## src/rtl/byte_packer.sv

```systemverilog
// byte_packer
//   Gathers a stream of 8-bit bytes into 32-bit words. Bytes are collected in
//   an assembly register. A finished word (4 bytes), or a flushed partial word
//   with byte enables, is moved into a separate output register. Because the
//   two registers are separate, filling continues while a word waits.
//
// Ports
//   clk        system clock, rising edge
//   resetn     asynchronous active-low reset
//   in_data    byte from source
//   in_valid   in_data valid
//   in_ready   byte accepted when in_valid & in_ready
//   flush      level request: emit current partial word
//   out_data   assembled word
//   out_be     byte enables, bit i = lane [8i+:8]
//   out_valid  out_data/out_be valid, held until out_ready
//   out_ready  consumer takes word when out_valid & out_ready
//   fill_cnt   bytes currently held in assembly register (0..3)
module byte_packer #(
    parameter bit BIG_ENDIAN = 1'b0
) (
    input  logic        clk,
    input  logic        resetn,
    input  logic [7:0]  in_data,
    input  logic        in_valid,
    output logic        in_ready,
    input  logic        flush,
    output logic [31:0] out_data,
    output logic [3:0]  out_be,
    output logic        out_valid,
    input  logic        out_ready,
    output logic [1:0]  fill_cnt
);

    logic [31:0] asm_q,       asm_d;
    logic [1:0]  fill_q,      fill_d;
    logic [31:0] out_data_q,  out_data_d;
    logic [3:0]  out_be_q,    out_be_d;
    logic        out_valid_q, out_valid_d;

    logic        slot_free;
    logic        accept;
    logic        complete;
    logic        flush_fire;
    logic [1:0]  lane;
    logic [2:0]  n_filled;
    logic [31:0] merged;
    logic [3:0]  merged_be;

    assign slot_free = !out_valid_q || out_ready;
    assign in_ready  = (fill_q != 2'd3) || slot_free;
    assign accept    = in_valid && in_ready;
    assign lane      = BIG_ENDIAN ? (2'd3 - fill_q) : fill_q;

    // A 4th byte is only accepted when the output slot is free, so
    // completion never needs its own slot_free term.
    assign complete   = accept && (fill_q == 2'd3);
    assign flush_fire = flush && slot_free && ((fill_q != 2'd0) || accept);

    always_comb begin
        merged = asm_q;
        if (accept) begin
            merged = asm_q | ({24'b0, in_data} << {lane, 3'b000});
        end
    end

    // Enables derive from the number of filled lanes, counting a
    // same-cycle byte; lanes fill from the low or high end by endianness.
    always_comb begin
        n_filled  = {1'b0, fill_q} + {2'b00, accept};
        merged_be = '0;
        for (int unsigned i = 0; i < 4; i++) begin
            if (BIG_ENDIAN) begin
                merged_be[i] = (3'(3 - i) < n_filled);
            end else begin
                merged_be[i] = (3'(i) < n_filled);
            end
        end
    end

    always_comb begin
        asm_d       = asm_q;
        fill_d      = fill_q;
        out_data_d  = out_data_q;
        out_be_d    = out_be_q;
        out_valid_d = out_valid_q;

        if (out_valid_q && out_ready) begin
            out_valid_d = 1'b0;
        end

        if (complete || flush_fire) begin
            out_data_d  = merged;
            out_be_d    = merged_be;
            out_valid_d = 1'b1;
            asm_d       = '0;
            fill_d      = 2'd0;
        end else if (accept) begin
            asm_d  = merged;
            fill_d = fill_q + 2'd1;
        end
    end

    always_ff @(posedge clk or negedge resetn) begin
        if (!resetn) begin
            asm_q       <= '0;
            fill_q      <= 2'd0;
            out_data_q  <= '0;
            out_be_q    <= '0;
            out_valid_q <= 1'b0;
        end else begin
            asm_q       <= asm_d;
            fill_q      <= fill_d;
            out_data_q  <= out_data_d;
            out_be_q    <= out_be_d;
            out_valid_q <= out_valid_d;
        end
    end

    assign out_data  = out_data_q;
    assign out_be    = out_be_q;
    assign out_valid = out_valid_q;
    assign fill_cnt  = fill_q;

endmodule

```

## config.mk

```make
export PLATFORM = ihp-sg13g2
export DESIGN_NAME = byte_packer
export DESIGN_NICKNAME = d
export VERILOG_FILES = /design/src/rtl/byte_packer.sv
export SDC_FILE = /design/constraint.sdc
export NUM_CORES = 1
export LEC_CHECK = 0
export BUFFER_PORTS_ARGS = -buffer_cell sg13g2_buf_2
export CAP_MARGIN = 15
export CELL_PAD_IN_SITES_DETAIL_PLACEMENT = 0
export CELL_PAD_IN_SITES_GLOBAL_PLACEMENT = 1
export CORE_ASPECT_RATIO = 0.7
export CORE_UTILIZATION = 45
export CTS_BUF_LIST = sg13g2_buf_4
export CTS_CLUSTER_DIAMETER = 50
export DETAILED_ROUTE_END_ITERATION = 10
export GPL_ROUTABILITY_DRIVEN = 1
export MAX_ROUTING_LAYER = Metal4
export PLACE_DENSITY_LB_ADDON = 0.1
export SLEW_MARGIN = 15
export SYNTH_ARGS = -nofsm -noshare
export SYNTH_HDL_FRONTEND = slang
export SYNTH_SLANG_ARGS = --single-unit
```

## constraint.sdc

```tcl
create_clock -name clk -period 1.5 [get_ports clk]
set_input_delay 0.15 -clock clk [delete_from_list [all_inputs] [get_ports clk]]
set_output_delay 0.15 -clock clk [all_outputs]
set_load 0.05 [all_outputs]
```

==> reports/qor.txt, run 1 <==
status = finished with violations
failing checks = max-fanout violations
overall power = 6060 uW
period utilisation layout = 0.814
I/O Pins = 53
vias per cell = 5.89
critical path startpoint category = register
max-slew headroom at the worst pin = 0.902
Setup WS post-layout = 0.279 ns
FP Rows = 23
ANT cells = 0
Hold Violations, Final = 0
critical path cell sequence = a21oi_1, o21ai_1, buf_1, buf_1, buf_1, a21oi_1, a21oi_1
area share of the largest cell type after synthesis = 0.682
Hold Path Class = in -> reg
crit end category = register
clk root buf = buf_4
Die W = 162 microns
placed inst area = 5650 sq um
Max-cap violations = 0
H-tree depth = 4
initial antenna violation count = 0
area of the core = 11000 sq um
hold path depth = 2
CP arrival = 1.38 ns
Starting Density = 0.463
GPL Wtd Cong = 0.570
syn_area_per_cell = 20.2 sq um
worst skew pair latency = 0.28 ns
Synth Instances = 252
Max Fanout on Critical Path = 8
Seq cells post-synth = 71
total routed wirelength = 9.36 mm
Worst Tran Pin Value = 0.245 ns
global-route wire length before repair = 14.9 mm
initial DRC count = 58
fin. max-slew vios = 0
WL per Instance = 26.8 microns
die area = 20100 sq um
leading area contributor after synthesis = dfrbpq_1
clock slew at reported path FFs = 0.04 ns
worst path bufs/invs = 3
post-layout min period = 1.22 ns
Critical Path RT = 1.66 ns
Peak VDD IR = 0.00771 V
# hold bufs at CTS = 0
Die Ht = 124 microns
CTS resizes = 0
CP delay by family, top = buffers and inverters
Net Count, Synth = 265
Synth area leaders = dfrbpq_1, a21oi_1, nor2_1, buf_8, buf_1
Fmax achieved = 819 MHz
Final Setup Violations = 0
vias in the first global route = 2268
final setup skew = 0.00529 ns
GRT Residual Overflow = 0
Yosys cell types = 19
post-synthesis sequential area ratio = 0.682
Layout area overhead = 16.6%
gr usage total = 0.0930
CTS tree = built
port bufs = 52
n_taps = 0
largest net degree at the start of global routing = 17
ANT nets after route = 0
setup tns final = 0 ns
Crit-path slowest cell = dfrbpq_1
RSZ-0062 raised after global routing = no
Reg2Reg Depth = 7
clock sink count = 71
total number of yosys warnings = 1
via count = 2056
post-CTS setup buffers = 0
drt first pass iters = 5
clk buf depth = 2
fin area = 5950 sq um
Syn Std Cell Area = 5100 sq um
worst setup path class = reg -> reg
Max stage delay on crit path = 0.26 ns
max-fanout violation count = 1
total CTS buffers = 17
DRC viols = 0
PwrDens = 1020 nW/um^2
hold slack = 0.0630 ns
Leakage = 0.342 uW
HPWL after DPL = 6.92 mm
share of cells above drive strength 1 = 0.215
Stages on worst setup path = 7
fin nets = 355
Fill cells = 626
pre-CTS WS = 0.276 ns
==> cell usage after synthesis <==
cell,n
or2_1,1
nor2b_1,3
a21oi_1,99
dfrbpq_1,71
nor3_2,1
inv_1,6
nor2_1,33
buf_8,4
o21ai_1,6
nor3_1,1
buf_2,5
nand2b_1,2
nand2_1,4
buf_1,9
a221oi_1,1
and2_1,3
mux2_1,1
nand3_1,1
buf_4,1
==> cell families after synthesis <==
group | Yosys count | synth area share
AOI/OAI and AO/OA | 106 | 0.190
DFF | 71 | 0.682
buffers and inverters | 25 | 0.0494
muxes | 1 | 0.00356
and+or+nand+nor | 49 | 0.0754
==> cells in the final DEF (no fill, tap or decap), drive strengths merged, types with 2 or more instances in the layout <==
cell / count
nand2b: 2
nor3: 2
dfrbpq: 71
inv: 15
nand2: 4
nor2: 33
and2: 3
a21oi: 99
buf: 107
nor2b: 3
o21ai: 6
==> flip-flops by register name (all words and copies together) (netlist names) <==
signal / flops
asm_q: 32
fill_cnt: 2
out_be: 4
out_data: 32
out_valid: 1
==> path summary, 6_finish.rpt <==
| path | startpoint | endpoint | slack (ns) |
|---|---|---|---|
| max reg2reg | fill_cnt[1]$_DFFE_PN0P_ | out_data[19]$_DFFE_PN0P_ | 0.28 |
| max in group asynchronous | resetn | out_data[28]$_DFFE_PN0P_ | 0.86 |
| max | fill_cnt[1]$_DFFE_PN0P_ | out_data[19]$_DFFE_PN0P_ | 0.28 |
| min reg2reg | out_data[4]$_DFFE_PN0P_ | out_data[4]$_DFFE_PN0P_ | 0.28 |
| min in group asynchronous | resetn | asm_q[14]$_DFFE_PN0P_ | 0.10 |
| min | flush | fill_cnt[0]$_DFFE_PN0P_ | 0.06 |
==> report_power, final <==
group / internal, uW / switching, uW / total (uW)
registers: 3360 / 165 / 3520
clock network: 430 / 435 / 865
logic: 454 / 1220 / 1670
total: 4240 / 1820 / 6060
==> metal layers <==
layer	vias up	global-route usage	wire [microns]
Metal1	1111	-	-
Metal2	931	0.150	4620
Metal3	14	0.121	4670
Metal4	0	0	67
Metal5	-	-	0
==> cell type report <==
cell class                      count  area, sq um  area share
Clock buffer                       17          247      0.0415
Timing Repair Buffer               90          771       0.130
Multi-Input combinational cell    156         1370       0.230
Sequential cell                    71         3480       0.585
Inverter                            6         32.7     0.00549
Clock inverter                      9         49.0     0.00824
==> metrics by stage <==
stage | utilization | std cells
2_1_floorplan | - | 252
3_3_place_gp | 0.513 | 323
3_5_place_dp | 0.513 | 323
4_1_cts | 0.540 | 349
5_1_grt | 0.540 | 349
6_report | 0.540 | 349
Note: power is estimated with default switching activity, not from simulation.
==> run 2, diff against run 1 <==
--- a/config.mk
+++ b/config.mk
@@ -10,7 +10,7 @@
 export CELL_PAD_IN_SITES_DETAIL_PLACEMENT = 0
 export CELL_PAD_IN_SITES_GLOBAL_PLACEMENT = 1
 export CORE_ASPECT_RATIO = 0.7
-export CORE_UTILIZATION = 45
+export CORE_UTILIZATION = 42
 export CTS_BUF_LIST = sg13g2_buf_4
 export CTS_CLUSTER_DIAMETER = 50
 export DETAILED_ROUTE_END_ITERATION = 10
==> constraint.sdc (replaced) <==
create_clock -name clk -period 1.1 [get_ports clk]
set_input_delay 0.11 -clock clk [delete_from_list [all_inputs] [get_ports clk]]
set_output_delay 0.11 -clock clk [all_outputs]
set_load 0.05 [all_outputs]
==> run 2 against run 1 <==
Net effect: the flow still finishes with violations (max-fanout violations); clock skew is 0.0017 ns higher; cell count grew 4.3%; non-clock buffer count is 10 higher.
==> reports/qor.txt, run 2 (synthesis results as in run 1) <==
worst skew pair latency = 0.29 ns
Peak VDD IR = 0.00663 V
Final Setup Violations = 0
GRT Residual Overflow = 0
CP delay by family, top = simple AND/OR/NAND/NOR gates
clock sink count = 71
critical path startpoint category = register
clk buf depth = 2
Die Ht = 127 microns
vias per cell = 5.84
HPWL after DPL = 7.25 mm
clock slew at reported path FFs = 0.05 ns
gr usage total = 0.0960
n_taps = 0
Leakage = 0.389 uW
FP Rows = 24
Starting Density = 0.429
Worst Tran Pin Value = 0.264 ns
fin nets = 365
worst path bufs/invs = 1
GPL Wtd Cong = 0.602
hold slack = 0.0653 ns
Max-cap violations = 0
fin area = 6200 sq um
Fill cells = 690
vias in the first global route = 2395
Hold Violations, Final = 0
WL per Instance = 27.8 microns
clk root buf = buf_4
CTS tree = built
H-tree depth = 4
I/O Pins = 53
Metal3 Routed Length = 4.97 mm
via count = 2125
Max stage delay on crit path = 0.26 ns
total routed wirelength = 10.1 mm
share of cells above drive strength 1 = 0.266
PwrDens = 1360 nW/um^2
internal reg-to-reg setup slack = 0.09 ns
Max Fanout on Critical Path = 8
area of the core = 11900 sq um
reg2reg end = out_data[16]$_DFFE_PN0P_
fin. max-slew vios = 0
Crit-path slowest cell = and2_1
critical path cell sequence = buf_1, nor2b_1, and2_1, a21oi_1, a21oi_1
worst setup path class = reg -> reg
drt first pass iters = 4
largest net degree at the start of global routing = 17
DRC viols = 0
Hold Path Class = in -> async
die area = 21200 sq um
status = finished with violations
Reg2Reg Depth = 5
Core Util, Final = 0.522
top layer in use = Metal4
final setup skew = 0.00700 ns
WL Metal4 = 79 microns
Die W = 167 microns
max-slew headroom at the worst pin = 0.895
most frequent cells in the layout = a21oi_1, dfrbpq_1, buf_2
initial antenna violation count = 0
Post-Layout Cell Count = 364
CP arrival = 1.18 ns
r2r startpoint = fill_cnt[0]$_DFFE_PN0P_
post-layout min period = 1.01 ns
initial DRC count = 119
placed cell count = 326
Critical Path RT = 1.27 ns
Fmax achieved = 988 MHz
Layout area overhead = 21.6%
Worst path most repeated cell = a21oi_1
crit end category = register
max-fanout violation count = 1
port bufs = 52
placed inst area = 5800 sq um
total CTS buffers = 17
most common cell after layout, fill and taps aside = a21oi_1
period utilisation layout = 0.920
wl on Metal2 = 5.07 mm
global-route wire length before repair = 16.0 mm
ANT cells = 0
failing checks = max-fanout violations
ANT nets after route = 0
==> run 2: cell types whose count changed in the layout (fill, tap and decap cells not counted), sizes merged <==
cell         previous run  this run
buf                   107       116
inv                    15        20
dlygate4sd3             0         1
==> run 2: power breakdown <==
group | switching, uW | internal (uW)
clock | 634 | 600
sequential | 227 | 4580
combinational | 1700 | 702
==> run 2: stage by stage <==
stage               setup slack, ns  setup TNS (ns)  total power (uW)
floorplan                   -0.0242         -0.0242              6460
global placement             0.0847               0              7230
detailed placement           0.0847               0              7240
CTS                          0.0316               0              8470
global route               -0.00725         -0.0124              8860
finish                       0.0879               0              8450
==> run 2: how the worst max path moves through the flow <==
stage                                        from                        to  slack [ns]  cells after the start
after floorplan           fill_cnt[1]$_DFFE_PN0P_     out_be[1]$_DFFE_PN0P_       -0.02                      8
after global placement                   in_valid   out_data[8]$_DFFE_PN0P_        0.08                      7
after detailed placement                 in_valid  out_data[29]$_DFFE_PN0P_        0.08                      7
after CTS                   out_valid$_DFFE_PN0P_                  in_ready        0.03                      3
after global routing      fill_cnt[0]$_DFFE_PN0P_   out_data[3]$_DFFE_PN0P_      -0.007                      7
final                     fill_cnt[0]$_DFFE_PN0P_  out_data[16]$_DFFE_PN0P_        0.09                      5
==> run 2: cell type report <==
cell class / instances / area, sq um / share of cell area
inverter: 6 / 32.7 / 0.00527
timing repair buffer: 100 / 980 / 0.158
clock buffer: 17 / 247 / 0.0398
clock inverter: 14 / 76.2 / 0.0123
sequential: 71 / 3480 / 0.561
multi-input combinational: 156 / 1380 / 0.223
==> run 2: per-layer routing <==
layer,global-route usage,vias up
Metal2,0.161,965
Metal4,0,0
Metal3,0.119,20
Metal5,-,-
Metal1,-,1140
==> run 2: what timing repair did <==
| action | 4_1_cts | 5_1_grt |
|---|---|---|
| setup buffers | 0 | 6 |
| resized for setup | 0 | 6 |
| endpoints found under the hold margin | 0 | 1 |
| hold buffers | 0 | 1 |
| setup endpoints to repair | 0 | 20 |
==> run 2: worst reg2reg max path: stages (launching register included) <==
cell and delay (ns):
dfrbpq_2 0.21, buf_1 0.08, nor2b_1 0.09, and2_1 0.26, a21oi_1 0.16, a21oi_1 0.10
==> run 3, diff against run 2 <==
--- a/config.mk
+++ b/config.mk
@@ -17,7 +17,8 @@
 export GPL_ROUTABILITY_DRIVEN = 1
 export MAX_ROUTING_LAYER = Metal4
 export PLACE_DENSITY_LB_ADDON = 0.1
-export SLEW_MARGIN = 15
+export REMOVE_ABC_BUFFERS = 1
+export SLEW_MARGIN = 20
 export SYNTH_ARGS = -nofsm -noshare
 export SYNTH_HDL_FRONTEND = slang
 export SYNTH_SLANG_ARGS = --single-unit
==> constraint.sdc (replaced) <==
create_clock -name clk -period 1.1 [get_ports clk]
set_input_delay 0.11 -clock clk [delete_from_list [all_inputs] [get_ports clk]]
set_output_delay 0.11 -clock clk [all_outputs]
set_load 0.01 [all_outputs]
==> run 3 against run 2 <==
Net effect: the flow still finishes with violations (max-fanout violations); core utilization shrank 0.95 points; sequential share of layout area grew 0.98 points; critical endpoint is now out_data[11]$_DFFE_PN0P_; non-clock buffer count shrank 1; via count shrank 3.6%; sequential power is essentially flat; largest power group unchanged; clock power shrank 4%; critical path type unchanged; combinational power shrank 39%.
==> reports/qor.txt, run 3 (synthesis results as in run 1) <==
status = finished with violations
failing checks = max-fanout violations
Logic pwr share = 0.197
I/O Pins = 53
final setup skew = 0.00773 ns
Peak VDD IR = 0.00686 V
die area = 21200 sq um
Starting Density = 0.429
RSZ-0062 raised after global routing = no
n_taps = 0
Reg2Reg Depth = 6
Hold Violations, Final = 0
global-route wire length before repair = 14.8 mm
Int Pwr = 5800 uW
vias in the first global route = 2333
internal reg-to-reg setup slack = 0.09 ns
Post-Layout Cell Count = 358
area of the core = 11900 sq um
clock sink count = 71
period utilisation layout = 0.920
most common cell after layout, fill and taps aside = a21oi_1
Fill cells = 689
min-delay src = in_valid
drt first pass iters = 4
pre-CTS WS = 0.0319 ns
most used routing layer = Metal2
Critical Path RT = 1.26 ns
DRC viols = 0
Fmax achieved = 989 MHz
part of the power in registers = 0.644
post-CTS setup buffers = 0
CTS tree = built
worst setup path class = reg -> reg
WL per Instance = 26.1 microns
most frequent cells in the layout = a21oi_1, buf_2, dfrbpq_1
Hold Path Class = in -> reg
fin. max-slew vios = 0
Max Fanout on Critical Path = 6
clk buf depth = 2
share of cells above drive strength 1 = 0.265
H-tree depth = 4
max-fanout violation count = 1
Layout area overhead = 19.4%
hold path depth = 3
HPWL after DPL = 6.83 mm
GPL Wtd Cong = 0.590
Metal4 Use GR = 0
fin nets = 364
via count = 2048
Die W = 167 microns
Metal3 Track Usage GR = 0.110
crit end category = register
r2r startpoint = fill_cnt[0]$_DFFE_PN0P_
largest net degree at the start of global routing = 17
initial DRC count = 39
Setup WS post-layout = 0.0884 ns
Max-cap violations = 0
total CTS buffers = 17
Sw Ratio = 0.221
Final Setup Violations = 0
CP arrival = 1.17 ns
ANT cells = 0
post-layout min period = 1.01 ns
WHS Endpoint = fill_cnt[0]$_DFFE_PN0P_
grt Metal2 use = 0.148
placed cell count = 331
critical path cell sequence = inv_1, o21ai_1, and2_1, buf_2, buf_1, a21oi_1
clk root buf = buf_4
initial antenna violation count = 0
Die Ht = 127 microns
total routed wirelength = 9.33 mm
worst skew pair latency = 0.28 ns
clock share of power = 0.159
Leakage = 0.392 uW
ANT nets after route = 0
PwrDens = 1220 nW/um^2
vias per cell = 5.72
critical path startpoint category = register
reg2reg end = out_data[11]$_DFFE_PN0P_
port bufs = 52
Max stage delay on crit path = 0.22 ns
Worst Tran Pin Value = 0.228 ns
max-slew headroom at the worst pin = 0.909
Crit-path slowest cell = dfrbpq_1
gr usage total = 0.0887
FP Rows = 24
GRT Residual Overflow = 0
clock slew at reported path FFs = 0.04 ns
Core Util, Final = 0.512
net switching power = 1650 uW
-- run 3: changes by cell type in the layout (fill, tap and decap cells not counted), moves of 2 or more --
cell / before / now
buf_2: 62 / 72
inv_1: 20 / 15
buf_1: 25 / 21
buf_4: 24 / 20
buf_8: 5 / 2
a21oi_1: 97 / 99
a21oi_2: 2 / 0
dfrbpq_1: 69 / 71
dfrbpq_2: 2 / 0
-- run 3: routing by layer --
metal	up-vias	wire length [microns]
Metal3	4	4600
Metal1	1130	-
Metal2	914	4730
Metal4	0	5
Metal5	-	0
-- run 3: what timing repair did --
item / CTS / global route
endpoints found under the hold margin: 1 / 0
hold buffers: 1 / 0
endpoints found under the setup margin: 0 / 36
gates resized for setup: 0 / 9
-- run 3: worst max-delay path: cells and delay by family, from the launching register on --
| kind | cells | cell delay [ns] |
|---|---|---|
| flops | 1 | 0.22 |
| simple gates | 1 | 0.14 |
| compound gates | 2 | 0.21 |
| buf+inv | 3 | 0.32 |
-- run 3: worst max path at each step --
stage / startpoint / endpoint / slack, ns / cells past startpoint
CTS: fill_cnt[0]$_DFFE_PN0P_ / out_data[7]$_DFFE_PN0P_ / 0.02 / 6
global route: fill_cnt[0]$_DFFE_PN0P_ / out_data[4]$_DFFE_PN0P_ / 0.002 / 6
global placement: in_valid / out_data[10]$_DFFE_PN0P_ / 0.06 / 7
finish: fill_cnt[0]$_DFFE_PN0P_ / out_data[11]$_DFFE_PN0P_ / 0.09 / 6
floorplan: fill_cnt[1]$_DFFE_PN0P_ / out_be[1]$_DFFE_PN0P_ / -1.27 / 4
detailed placement: in_valid / out_data[7]$_DFFE_PN0P_ / 0.03 / 7
-- run 3: cell type report --
type / instances / area (sq um) / share of cell area
clock inverter: 9 / 49.0 / 0.00805
inverter: 6 / 32.7 / 0.00536
multi-input combinational: 156 / 1370 / 0.225
clock buffer: 17 / 247 / 0.0405
timing repair buffer: 99 / 913 / 0.150
sequential: 71 / 3480 / 0.571
-- run 3: through the flow --
step | setup TNS, ns | total power [uW] | cell area (sq um) | hold WS (ns)
6_report | 0 | 7450 | 6090 | 0.0532
5_1_grt | 0 | 7850 | 6090 | 0.0416
4_1_cts | 0 | 7520 | 6070 | 0.0417
3_5_place_dp | 0 | 6330 | 5750 | 0.273
3_3_place_gp | 0 | 6320 | 5750 | 0.272
2_1_floorplan | -79.45 | 5460 | 4880 | 0.188
-- run 3: power by group through the flow --
stage / Clock (uW) / Combinational, uW / Sequential [uW]
floorplan: 0 / 522 / 4940
global placement: 0 / 1470 / 4850
detailed placement: 0 / 1470 / 4860
CTS: 1220 / 1490 / 4810
global route: 1320 / 1670 / 4870
finish: 1180 / 1470 / 4800
